[config.mk]
export PLATFORM = asap7
export DESIGN_NAME = mesm6_mem_arbiter
export DESIGN_NICKNAME = d
export VERILOG_FILES = /design/src/rtl/mesm6_mem_pkg.sv /design/src/rtl/mesm6_mem_port.sv /design/src/rtl/mesm6_mem_arbiter.sv
export SDC_FILE = /design/constraint.sdc
export NUM_CORES = 1
export LEC_CHECK = 0
export BUFFER_PORTS_ARGS = -buffer_cell BUFx2_ASAP7_75t_R
export CAP_MARGIN = 40
export CELL_PAD_IN_SITES_DETAIL_PLACEMENT = 1
export CELL_PAD_IN_SITES_GLOBAL_PLACEMENT = 1
export CORE_ASPECT_RATIO = 1.1
export CORE_MARGIN = 1
export CORE_UTILIZATION = 35
export CORNER = BC
export DETAILED_ROUTE_END_ITERATION = 8
export GPL_TIMING_DRIVEN = 1
export PLACE_DENSITY_LB_ADDON = 0.1
export SYNTH_ARGS = -nofsm -noshare
export SYNTH_HDL_FRONTEND = slang
export SYNTH_HIERARCHICAL = 1
export SYNTH_MINIMUM_KEEP_SIZE = 0
export SYNTH_SLANG_ARGS = --single-unit
[constraint.sdc]
# times in ps, capacitances in fF
create_clock -name clk -period 380 [get_ports clk]
set_input_delay 76 -clock clk [delete_from_list [all_inputs] [get_ports clk]]
set_output_delay 76 -clock clk [all_outputs]
set_load 0.5 [all_outputs]
[src/rtl/mesm6_mem_pkg.sv]
// Shared types and sizes for the mesm6 memory subsystem: arbiter state encoding,
// bus widths and the mapped-address test.
package mesm6_mem_pkg;

  localparam int WORD_BITS = 48;
  localparam int ADDR_BITS = 15;

  typedef enum logic [2:0] {
    IDLE,
    D_ISSUE,
    D_WAIT,
    I_ISSUE,
    I_WAIT,
    RESP
  } arb_state_t;

  function automatic logic in_range(input logic [ADDR_BITS-1:0] addr, input int mem_words);
    return int'(addr) < mem_words;
  endfunction

endpackage

[src/rtl/mesm6_mem_port.sv]
// Single-access RAM sequencer: one strobe cycle, then 1+WAIT_STATES wait cycles
// ending in a finish pulse that carries the captured read word.
module mesm6_mem_port
  import mesm6_mem_pkg::*;
#(
  parameter int WAIT_STATES = 0,
  parameter int MEM_WORDS   = 32768
) (
  input  logic                 clk,
  input  logic                 reset,
  input  logic                 start,
  input  logic                 waiting,
  input  logic [ADDR_BITS-1:0] addr,
  input  logic                 we,
  input  logic [WORD_BITS-1:0] wdata,
  input  logic [WORD_BITS-1:0] mem_rdata,
  output logic [ADDR_BITS-1:0] mem_addr,
  output logic                 mem_rd,
  output logic                 mem_wr,
  output logic [WORD_BITS-1:0] mem_wdata,
  output logic                 finish,
  output logic                 capture,
  output logic [WORD_BITS-1:0] cap_data
);

  localparam int CNT_W = (WAIT_STATES > 0) ? $clog2(WAIT_STATES + 1) : 1;
  localparam logic [CNT_W-1:0] CNT_LAST = CNT_W'(WAIT_STATES);

  logic [CNT_W-1:0] cnt;
  logic             mapped;

  assign mapped = in_range(addr, MEM_WORDS);

  // NOTE: state uses non-blocking assignments and the reset is sampled on the clock edge.
  always_ff @(posedge clk) begin
    if (!reset) begin
      cnt <= '0;
    end else if (start) begin
      cnt <= '0;
    end else if (waiting && !finish) begin
      cnt <= cnt + 1'b1;
    end
  end

  // Unmapped accesses keep the full timing but never touch the RAM.
  always_comb begin
    mem_rd    = start && mapped && !we;
    mem_wr    = start && mapped && we;
    mem_addr  = (start && mapped) ? addr : '0;
    mem_wdata = (start && mapped && we) ? wdata : '0;
    finish    = waiting && (cnt == CNT_LAST);
    capture   = finish && !we;
    cap_data  = mapped ? mem_rdata : '0;
  end

endmodule

[src/rtl/mesm6_mem_arbiter.sv]
// Merges the mesm6 core's ibus and dbus onto one single-port RAM; dbus goes first,
// and both completions are reported together in a single RESP cycle.
module mesm6_mem_arbiter
  import mesm6_mem_pkg::*;
#(
  parameter int WAIT_STATES = 0,
  parameter int MEM_WORDS   = 32768
) (
  input  logic                 clk,
  input  logic                 reset,
  input  logic                 ibus_fetch,
  input  logic [ADDR_BITS-1:0] ibus_addr,
  output logic [WORD_BITS-1:0] ibus_input,
  output logic                 ibus_done,
  input  logic                 dbus_read,
  input  logic                 dbus_write,
  input  logic [ADDR_BITS-1:0] dbus_addr,
  input  logic [WORD_BITS-1:0] dbus_output,
  output logic [WORD_BITS-1:0] dbus_input,
  output logic                 dbus_done,
  output logic [ADDR_BITS-1:0] mem_addr,
  output logic                 mem_rd,
  output logic                 mem_wr,
  output logic [WORD_BITS-1:0] mem_wdata,
  input  logic [WORD_BITS-1:0] mem_rdata
);

  arb_state_t state, state_n;

  logic                 i_pend, d_pend, d_we;
  logic [ADDR_BITS-1:0] i_addr, d_addr;
  logic [WORD_BITS-1:0] d_wdata;

  logic                 d_phase, start, waiting, port_we;
  logic [ADDR_BITS-1:0] port_addr;
  logic                 finish, capture;
  logic [WORD_BITS-1:0] cap_data;

  always_ff @(posedge clk) begin
    if (!reset) state <= IDLE;
    else        state <= state_n;
  end

  // NOTE: default assignment first so no path through the case infers a latch.
  always_comb begin
    state_n = state;
    case (state)
      IDLE: begin
        if (dbus_read || dbus_write) state_n = D_ISSUE;
        else if (ibus_fetch)         state_n = I_ISSUE;
      end
      D_ISSUE: state_n = D_WAIT;
      D_WAIT:  if (finish) state_n = i_pend ? I_ISSUE : RESP;
      I_ISSUE: state_n = I_WAIT;
      I_WAIT:  if (finish) state_n = RESP;
      RESP:    state_n = IDLE;
      default: state_n = IDLE;
    endcase
  end

  always_comb begin
    d_phase   = (state == D_ISSUE) || (state == D_WAIT);
    start     = (state == D_ISSUE) || (state == I_ISSUE);
    waiting   = (state == D_WAIT) || (state == I_WAIT);
    port_addr = d_phase ? d_addr : i_addr;
    port_we   = d_phase && d_we;
    ibus_done = (state == RESP) && i_pend;
    dbus_done = (state == RESP) && d_pend;
  end

  // Request fields are frozen on leaving IDLE; core-side changes are ignored until RESP.
  always_ff @(posedge clk) begin
    if (!reset) begin
      i_pend  <= 1'b0;
      d_pend  <= 1'b0;
      d_we    <= 1'b0;
      i_addr  <= '0;
      d_addr  <= '0;
      d_wdata <= '0;
    end else if (state == IDLE) begin
      i_pend  <= ibus_fetch;
      d_pend  <= dbus_read || dbus_write;
      d_we    <= dbus_write;
      i_addr  <= ibus_addr;
      d_addr  <= dbus_addr;
      d_wdata <= dbus_output;
    end
  end

  always_ff @(posedge clk) begin
    if (!reset) begin
      ibus_input <= '0;
      dbus_input <= '0;
    end else if (capture) begin
      if (d_phase) dbus_input <= cap_data;
      else         ibus_input <= cap_data;
    end
  end

  mesm6_mem_port #(
    .WAIT_STATES(WAIT_STATES),
    .MEM_WORDS  (MEM_WORDS)
  ) u_port (
    .clk      (clk),
    .reset    (reset),
    .start    (start),
    .waiting  (waiting),
    .addr     (port_addr),
    .we       (port_we),
    .wdata    (d_wdata),
    .mem_rdata(mem_rdata),
    .mem_addr (mem_addr),
    .mem_rd   (mem_rd),
    .mem_wr   (mem_wr),
    .mem_wdata(mem_wdata),
    .finish   (finish),
    .capture  (capture),
    .cap_data (cap_data)
  );

endmodule

==> run summary, run 1 <==
The gate count after technology mapping was 944; the area share of fa/ha/maj cells after synthesis was 0%. The total wire length after detailed routing was 2832 um; the global-route wire length before repair was 4355 um. The H-tree was split into 4 levels. The Yosys step of the flow raised 33 warnings. In the layout the commonest cells are BUFx2_ASAP7_75t_R, DFFHQNx1_ASAP7_75t_R, OA211x2_ASAP7_75t_R. The critical path is of the flop to output pin type. Summed over all nets, wire length on M3 after detailed routing comes to 1159 um. The worst register-to-register path has a setup slack of 92 ps. Setup violations remaining at the end of the flow were counted as 0.

The number of rows in the core area is 71. The worst-case hold slack is 29.59 ps, and the placeable core region is 336.4 um2. The top-level I/O count was 294. The tools report the count of buffers added by post-CTS timing repair for setup as 1. The count of state elements after synthesis is 181. In this run the critical register-to-register path is launched from state[0]. The count of maximum capacitance violations was 0. For this block, the initial DRC count from the detailed router was 251. The upper clock frequency limit is 2763 MHz, and the time the worst path needs with I/O delays and setup is 362.0 ps. Excluding fillers, the count of instances in the completed layout stands at 1,305. The run gives 0.5360 as the routability-driven placement congestion ratio. Setup repair after global routing left no endpoint under its margin. For this design, the sink count on the clock tree is 181.

The tools report the number of buffers inserted during clock tree synthesis as 17. The pin count of the biggest net entering global routing was 56; the number of global-route vias before repair was 8,296. The number of hold buffers added after CTS was 0. The cell area after technology mapping was 119.3 um2. The tree is rooted in a BUFx4_ASAP7_75t_R.

The post-synthesis compound-gate area fraction is 19.45%. Using the TritonRoute via totals, the vias-per-cell ratio works out to 6.555. Walking the worst path, the cells encountered are XOR2x2 > NAND2x1 > NOR2x1 > BUFx3 > AND3x2 > BUFx2. The number of input and output port buffers inserted was 293; the simple logic cell fraction of the synthesized area was 21.06%.

The largest individual stage delay along the critical path comes from the cell DFFHQNx1_ASAP7_75t_R. Across the routed clock network, the largest skew measured is 5.183 ps. Summed over all cells, the static leakage comes to 90.81 nW. For the post-detailed-route DRC marker count, the log shows 0. The chip height is 21.36 um. After synthesis, the mean cell area works out to 0.1263 um2. For the synthesized net count, the log shows 1,075. In this run the worst path has a maximum fanout of 49. Of the total synthesized cell area, the portion taken by XOR and XNOR cells is 0.2689%.

The die covers 418.7 um2. The run gives 8,554 as the total number of vias. At the end of the flow, the number of nets in the layout was 1,281.

The total iterations of the first detailed-routing run was 3. After synthesis, the largest family of logic cells by area is simple AND/OR/NAND/NOR gates. After clock tree synthesis, the clock-pin slew on the worst setup and hold paths is 16 ps.

The fraction of layout cells with a size suffix above 1 was 53.91%; the worst-case clock buffer depth was 2. The flow ran to the end, and the final reports show no timing, DRC or antenna violations. IR analysis of the VDD net gives a maximum drop of 5845 uV. The tools report the detailed-routed wire length on M4 as 283 um.

The logs give 65 ps for the later-pin clock latency in the skew report and 0 ps for the setup total negative slack. TritonCTS built the clock tree. The hold violation count in the final report came out at 0. The library cell used most frequently in the layout, excluding fill and tap cells, is BUFx2_ASAP7_75t_R. The length in cells of the worst reg-to-reg path is 10.

The number of max-slew violations in the final report was 0; the signal arrival time at the worst endpoint was 286 ps. Overall die width: 19.60 um. In this run, distinct cell masters in the synthesized netlist total 24.

The tools report the HPWL after detailed placement as 2026 um. The worst hold path belongs to the class input pin to flop. Global routing finished with a remaining overflow of 0. For the all-layer global routing usage, the log shows 8.141%. For the starting density of the core, the log shows 35.45%.

The worst register-to-register path ends at ibus_input[11]. The worst setup path is captured at an output pin. Data on the critical path is required at its endpoint by 304 ps. The sequential-to-total area share from yosys stat is 44.25%. The detail route stage leaves a number of antenna-violating nets equal to 0.

The synthesis-to-layout area growth was 19.12%. The logs give 0 for the number of gates given a new drive strength after cts and 0 for the number of antenna diodes. For this run, the slowest stage of the critical path takes 59 ps. The launch point of the worst path is state[0]. Of the available clock period, the critical path in the final layout requires 95.26%. The worst setup path is launched from a flop. In the final routing, the length of wire on M2 measures 1188 um.

After detailed placement, the design holds a cell count of 1,272. Headroom to the max-slew limit came out at 55.76%. Following the worst setup path forward leads to its endpoint at mem_wdata[15]. Dividing the detail-routed wire length by the instance count gives 2.170 um.

The power density of the placed cells is 27,260 nW/um2. At the pin with the least slew margin, the transition time is 141.6 ps.
cell usage after synthesis, drive strengths merged:
cell type / instances / area share (%)
OR3: 3 / 0.22
AOI21: 14 / 1.4
AO33: 1 / 0.12
OA211: 180 / 18
AND4: 3 / 0.26
OR2: 50 / 3.7
AO21: 2 / 0.15
NOR2: 4 / 0.29
XOR2: 2 / 0.27
OA21: 1 / 0.086
OA22: 1 / 0.12
INV: 159 / 5.8
BUF: 126 / 9.1
NAND3: 1 / 0.24
NAND2: 130 / 9.5
AND2: 21 / 1.5
AND3: 65 / 5.3
DFFHQN: 181 / 44
power breakdown:
part | internal [mW] | leakage, nW | switching, mW
logic | 0.890 | 56.2 | 0.822
clock network | 0.365 | 5.24 | 0.299
registers | 1.30 | 29.3 | 0.195
per-layer routing:
metal	part of all wire [%]	GRT usage, %	vias up
M7	0	0	-
M6	0	0	0
M5	7.1	3.956	0
M4	10	4.231	169
M3	41	13.72	467
M2	42	18.63	4491
M1	-	-	3427
layout make-up:
| cell class | count | area, um2 |
|---|---|---|
| clock buffer | 23 | 4.695 |
| timing repair buffer | 313 | 23.46 |
| sequential | 181 | 52.78 |
| clock inverter | 9 | 1.371 |
| tap | 142 | 4.141 |
| fill | 2218 | 194.4 |
| inverter | 159 | 6.955 |
| multi-input combinational | 478 | 48.67 |
worst min path at each step:
stage | startpoint | end | slack (ps) | depth (start not counted)
finish | dbus_addr[11] | d_addr[11] | 30 | 2
global route | ibus_addr[11] | i_addr[11] | 25 | 2
CTS | dbus_addr[11] | d_addr[11] | 27 | 2
detailed placement | u_port/cnt | u_port/cnt | 42 | 2
global placement | u_port/cnt | u_port/cnt | 42 | 2
floorplan | u_port/cnt | u_port/cnt | 40 | 2
critical path: cells and delay by family (launching register included):
family / cells / cell delay (ps)
XOR/XNOR: 1 / 33
buffers and inverters: 2 / 43
AND/OR/NAND/NOR: 3 / 56
flip-flops: 1 / 59
per-stage QoR:
step | instance area, um2 | utilization [%] | setup slack [ps] | power (mW)
3_3_place_gp | 135.9 | 40.40 | 65.20 | 3.239
6_report | 142.1 | 42.23 | 18.02 | 3.872
2_1_floorplan | 119.3 | - | 90.47 | 2.978
5_1_grt | 142.1 | 42.23 | 8.113 | 4.032
4_1_cts | 142.1 | 42.23 | 22.28 | 3.909
3_5_place_dp | 135.9 | 40.40 | 62.45 | 3.246
logic make-up after synthesis:
logic type      count (synthesis)
buf+inv                       285
simple gates                  277
compound gates                199
flops                         181
xor+xnor                        2
flip-flops by register name (all words and copies together) (netlist names):
signal / flops
d_wdata: 48
i_addr: 15
u_port/cnt: 1
d_we: 1
d_addr: 15
ibus_input: 48
dbus_input: 48
i_pend: 1
state: 3
d_pend: 1
Power figures use the tool's default switching activity.
==> run 2: changes to the inputs <==
--- a/config.mk
+++ b/config.mk
@@ -10,12 +10,12 @@
 export CELL_PAD_IN_SITES_DETAIL_PLACEMENT = 1
 export CELL_PAD_IN_SITES_GLOBAL_PLACEMENT = 1
 export CORE_ASPECT_RATIO = 1.1
-export CORE_MARGIN = 1
 export CORE_UTILIZATION = 35
 export CORNER = BC
 export DETAILED_ROUTE_END_ITERATION = 8
 export GPL_TIMING_DRIVEN = 1
 export PLACE_DENSITY_LB_ADDON = 0.1
+export RECOVER_POWER = 50
 export SYNTH_ARGS = -nofsm -noshare
 export SYNTH_HDL_FRONTEND = slang
 export SYNTH_HIERARCHICAL = 1
==> run summary, run 2 (synthesis gave the netlist of run 1 again) <==
The flow ran to the end, and the final reports show no timing, DRC or antenna violations. Counting cells, the worst reg-to-reg path comes to 10. TritonCTS built the clock tree. The analysis attributes to cell leakage a power of 90.13 nW.

Cells fill 42.12% of the core in the end. After filler insertion, the fill cell instance count of the layout stands at 2,220. The number of rows in the core area was 71; the signal arrival time at the worst endpoint was 285 ps. On the final layout, the worst clock skew is 5.057 ps. Summing all non-filler instances in the final layout gives an area of 141.7 um2.

For this run, the post-layout net count is 1,281. Leaving out fill and tap cells, the most frequent cell in the layout is BUFx2_ASAP7_75t_R. The worst register-to-register path ends at ibus_input[11].

The run gives 0 as the final antenna-violating net count. In the final layout, the registers with the most flip-flops are d_wdata x48, dbus_input x48, ibus_input x48. From left edge to right edge, the die measures 19.60 um. In this run the critical register-to-register path is launched from state[0]. The worst-case vdd ir drop is 5701 uV, and the number of hold buffers added after CTS is 0. The maximum net fanout on the critical path works out to 49. The run gives 56 as the pin count of the biggest net entering global routing. The post-detailed-route DRC marker count is 0.

The number of global-route vias before repair came out at 8,296. The power after layout came out at 3.868 mW. In this run the worst setup path terminates at mem_wdata[15]. The die covers 418.7 um2.

The run gives 253 as the DRC violation total after the first TritonRoute iteration. Relative to the synthesized area, the layout overhead comes to 18.81%. Setup repair after global routing left no endpoint under its margin. For the total iterations of the first detailed-routing run, the log shows 3. Along the worst hold path, the cell count comes to 2. Once placement finished, the instance area stood at 135.9 um2. The first global-routing pass estimated 4355 um of wire. The tools report the total overflow reported by the global router as 0.

The clock-pin slew on the worst setup and hold paths was 16 ps; the later-pin clock latency in the skew report was 65 ps. The slew of the pin with the lowest slew margin works out to 160.2 ps. The run gives 2 as the worst-case clock buffer depth.

Buffers placed on the I/O ports in this run total 293. The tools report the hold violation count in the final report as 0. The chip height is 21.36 um, and the top-level I/O count is 294.

The floorplan step defined a core boundary enclosing 336.4 um2. Derived from the worst setup path, the maximum achievable clock frequency is 2773 MHz. The number of max-slew violations in the final report is 0. The worst path meets setup with 19.34 ps of slack. The total of endpoints with negative setup slack in the final report was 0; the routability-driven placement congestion ratio was 0.5360. Starting density of the core: 35.45%. Fraction of layout cells with a size suffix above 1: 53.65%. Total wire length after detailed routing: 2831 um. The logs give 49.95% for the worst max-slew margin expressed relative to the limit and 8,561 for the total number of vias.

The worst setup path is captured at an output pin. Using the TritonRoute via totals, the vias-per-cell ratio works out to 6.560. The tool flagged a number of max-cap violations equal to 0. Of the available clock period, the critical path in the final layout requires 94.91%. The clock drives 181 sinks. Time the worst path needs with I/O delays and setup: 360.7 ps.

Tracing the worst setup path back leads to its startpoint at state[0]. The path class of the lowest-slack min-delay path is input pin to flop. The H-tree generated during clock tree synthesis spans 4 levels. Buffers inserted during clock tree synthesis total 17.

The worst setup path is of the flop to output pin kind. For this run, the total global-route usage over all layers was measured as 8.141%. After legalization and detailed placement, the total HPWL measured 2026 um. The tools report the setup total negative slack as 0 ps. The CTS root buffer is BUFx4_ASAP7_75t_R. Leaving out fill and tap cells, the most frequent cells in the layout are BUFx2_ASAP7_75t_R, DFFHQNx1_ASAP7_75t_R, OA211x2_ASAP7_75t_R. Dividing total power by cell area gives a power density of 27,300 nW/um2.

The logs give 68 ps for the register-to-register setup slack and 0 for the number of antenna diodes. The startpoint type of the worst setup path is a flop. Dividing the detail-routed wire length by the instance count gives 2.169 um. Prior to clock tree synthesis, the placed netlist has a worst setup slack of 62.45 ps. The run gives 304 ps as the required time of the critical path.
## run 2: changes by cell type in the layout (fill, tap and decap cells not counted)
| cell | before | now |
|---|---|---|
| BUFx6f_ASAP7_75t_R | 6 | 4 |
| AO21x1_ASAP7_75t_R | 1 | 2 |
| AO21x2_ASAP7_75t_R | 1 | 0 |
| NAND3x1_ASAP7_75t_R | 0 | 1 |
| OR3x2_ASAP7_75t_R | 1 | 0 |
| BUFx3_ASAP7_75t_R | 14 | 10 |
| NAND3x2_ASAP7_75t_R | 1 | 0 |
| BUFx2_ASAP7_75t_R | 294 | 300 |
| OR3x1_ASAP7_75t_R | 2 | 3 |
## run 2: metal layers
metal  wire (um)  global-route usage [%]
M5           200                   3.956
M7             0                       0
M3          1163                   13.72
M2          1186                   18.63
M4           281                   4.231
M6             0                       0
## run 2: power by group
| part | internal (mW) | switching [mW] | leakage, nW |
|---|---|---|---|
| clock | 0.365 | 0.298 | 5.24 |
| combinational | 0.892 | 0.816 | 55.6 |
| sequential | 1.30 | 0.195 | 29.3 |
| total | 2.56 | 1.31 | 90.1 |
## run 2: worst min-delay path by stage
stage / from / endpoint / slack (ps)
floorplan: u_port/cnt / u_port/cnt / 40
global placement: u_port/cnt / u_port/cnt / 42
detailed placement: u_port/cnt / u_port/cnt / 42
CTS: dbus_addr[11] / d_addr[11] / 27
global route: ibus_addr[11] / i_addr[11] / 25
finish: dbus_addr[11] / d_addr[11] / 30
## run 2: worst max-delay path, cell delays in order, from the launching register on
cell and delay, ps:
DFFHQNx1_ASAP7_75t_R 59, XOR2x2_ASAP7_75t_R 33, NAND2x1_ASAP7_75t_R 12, NOR2x1_ASAP7_75t_R 12, BUFx3_ASAP7_75t_R 32, AND3x2_ASAP7_75t_R 32, BUFx2_ASAP7_75t_R 13
## run 2: layout make-up
cell class | instances | area (um2) | share of cell area, %
clock buffers | 23 | 4.695 | 3.313
multi-input cells | 478 | 48.51 | 34.23
well taps | 142 | 4.141 | 2.922
repair buffers | 313 | 23.26 | 16.41
flip-flops and latches | 181 | 52.78 | 37.25
clock inverters | 9 | 1.371 | 0.9672
inverters | 159 | 6.955 | 4.908
## run 2: through the flow
| stage | hold slack, ps | std cells |
|---|---|---|
| finish | 29.88 | 1305 |
| global route | 25.28 | 1305 |
| CTS | 27.35 | 1305 |
| detailed placement | 42.18 | 1272 |
| global placement | 42.10 | 1272 |
| floorplan | 40.19 | 944 |
## run 2: repair_timing
| item | CTS | global route |
|---|---|---|
| endpoints found under the setup margin | 36 | 0 |
| setup buffers | 1 | 0 |
| resized for setup | 0 | 0 |
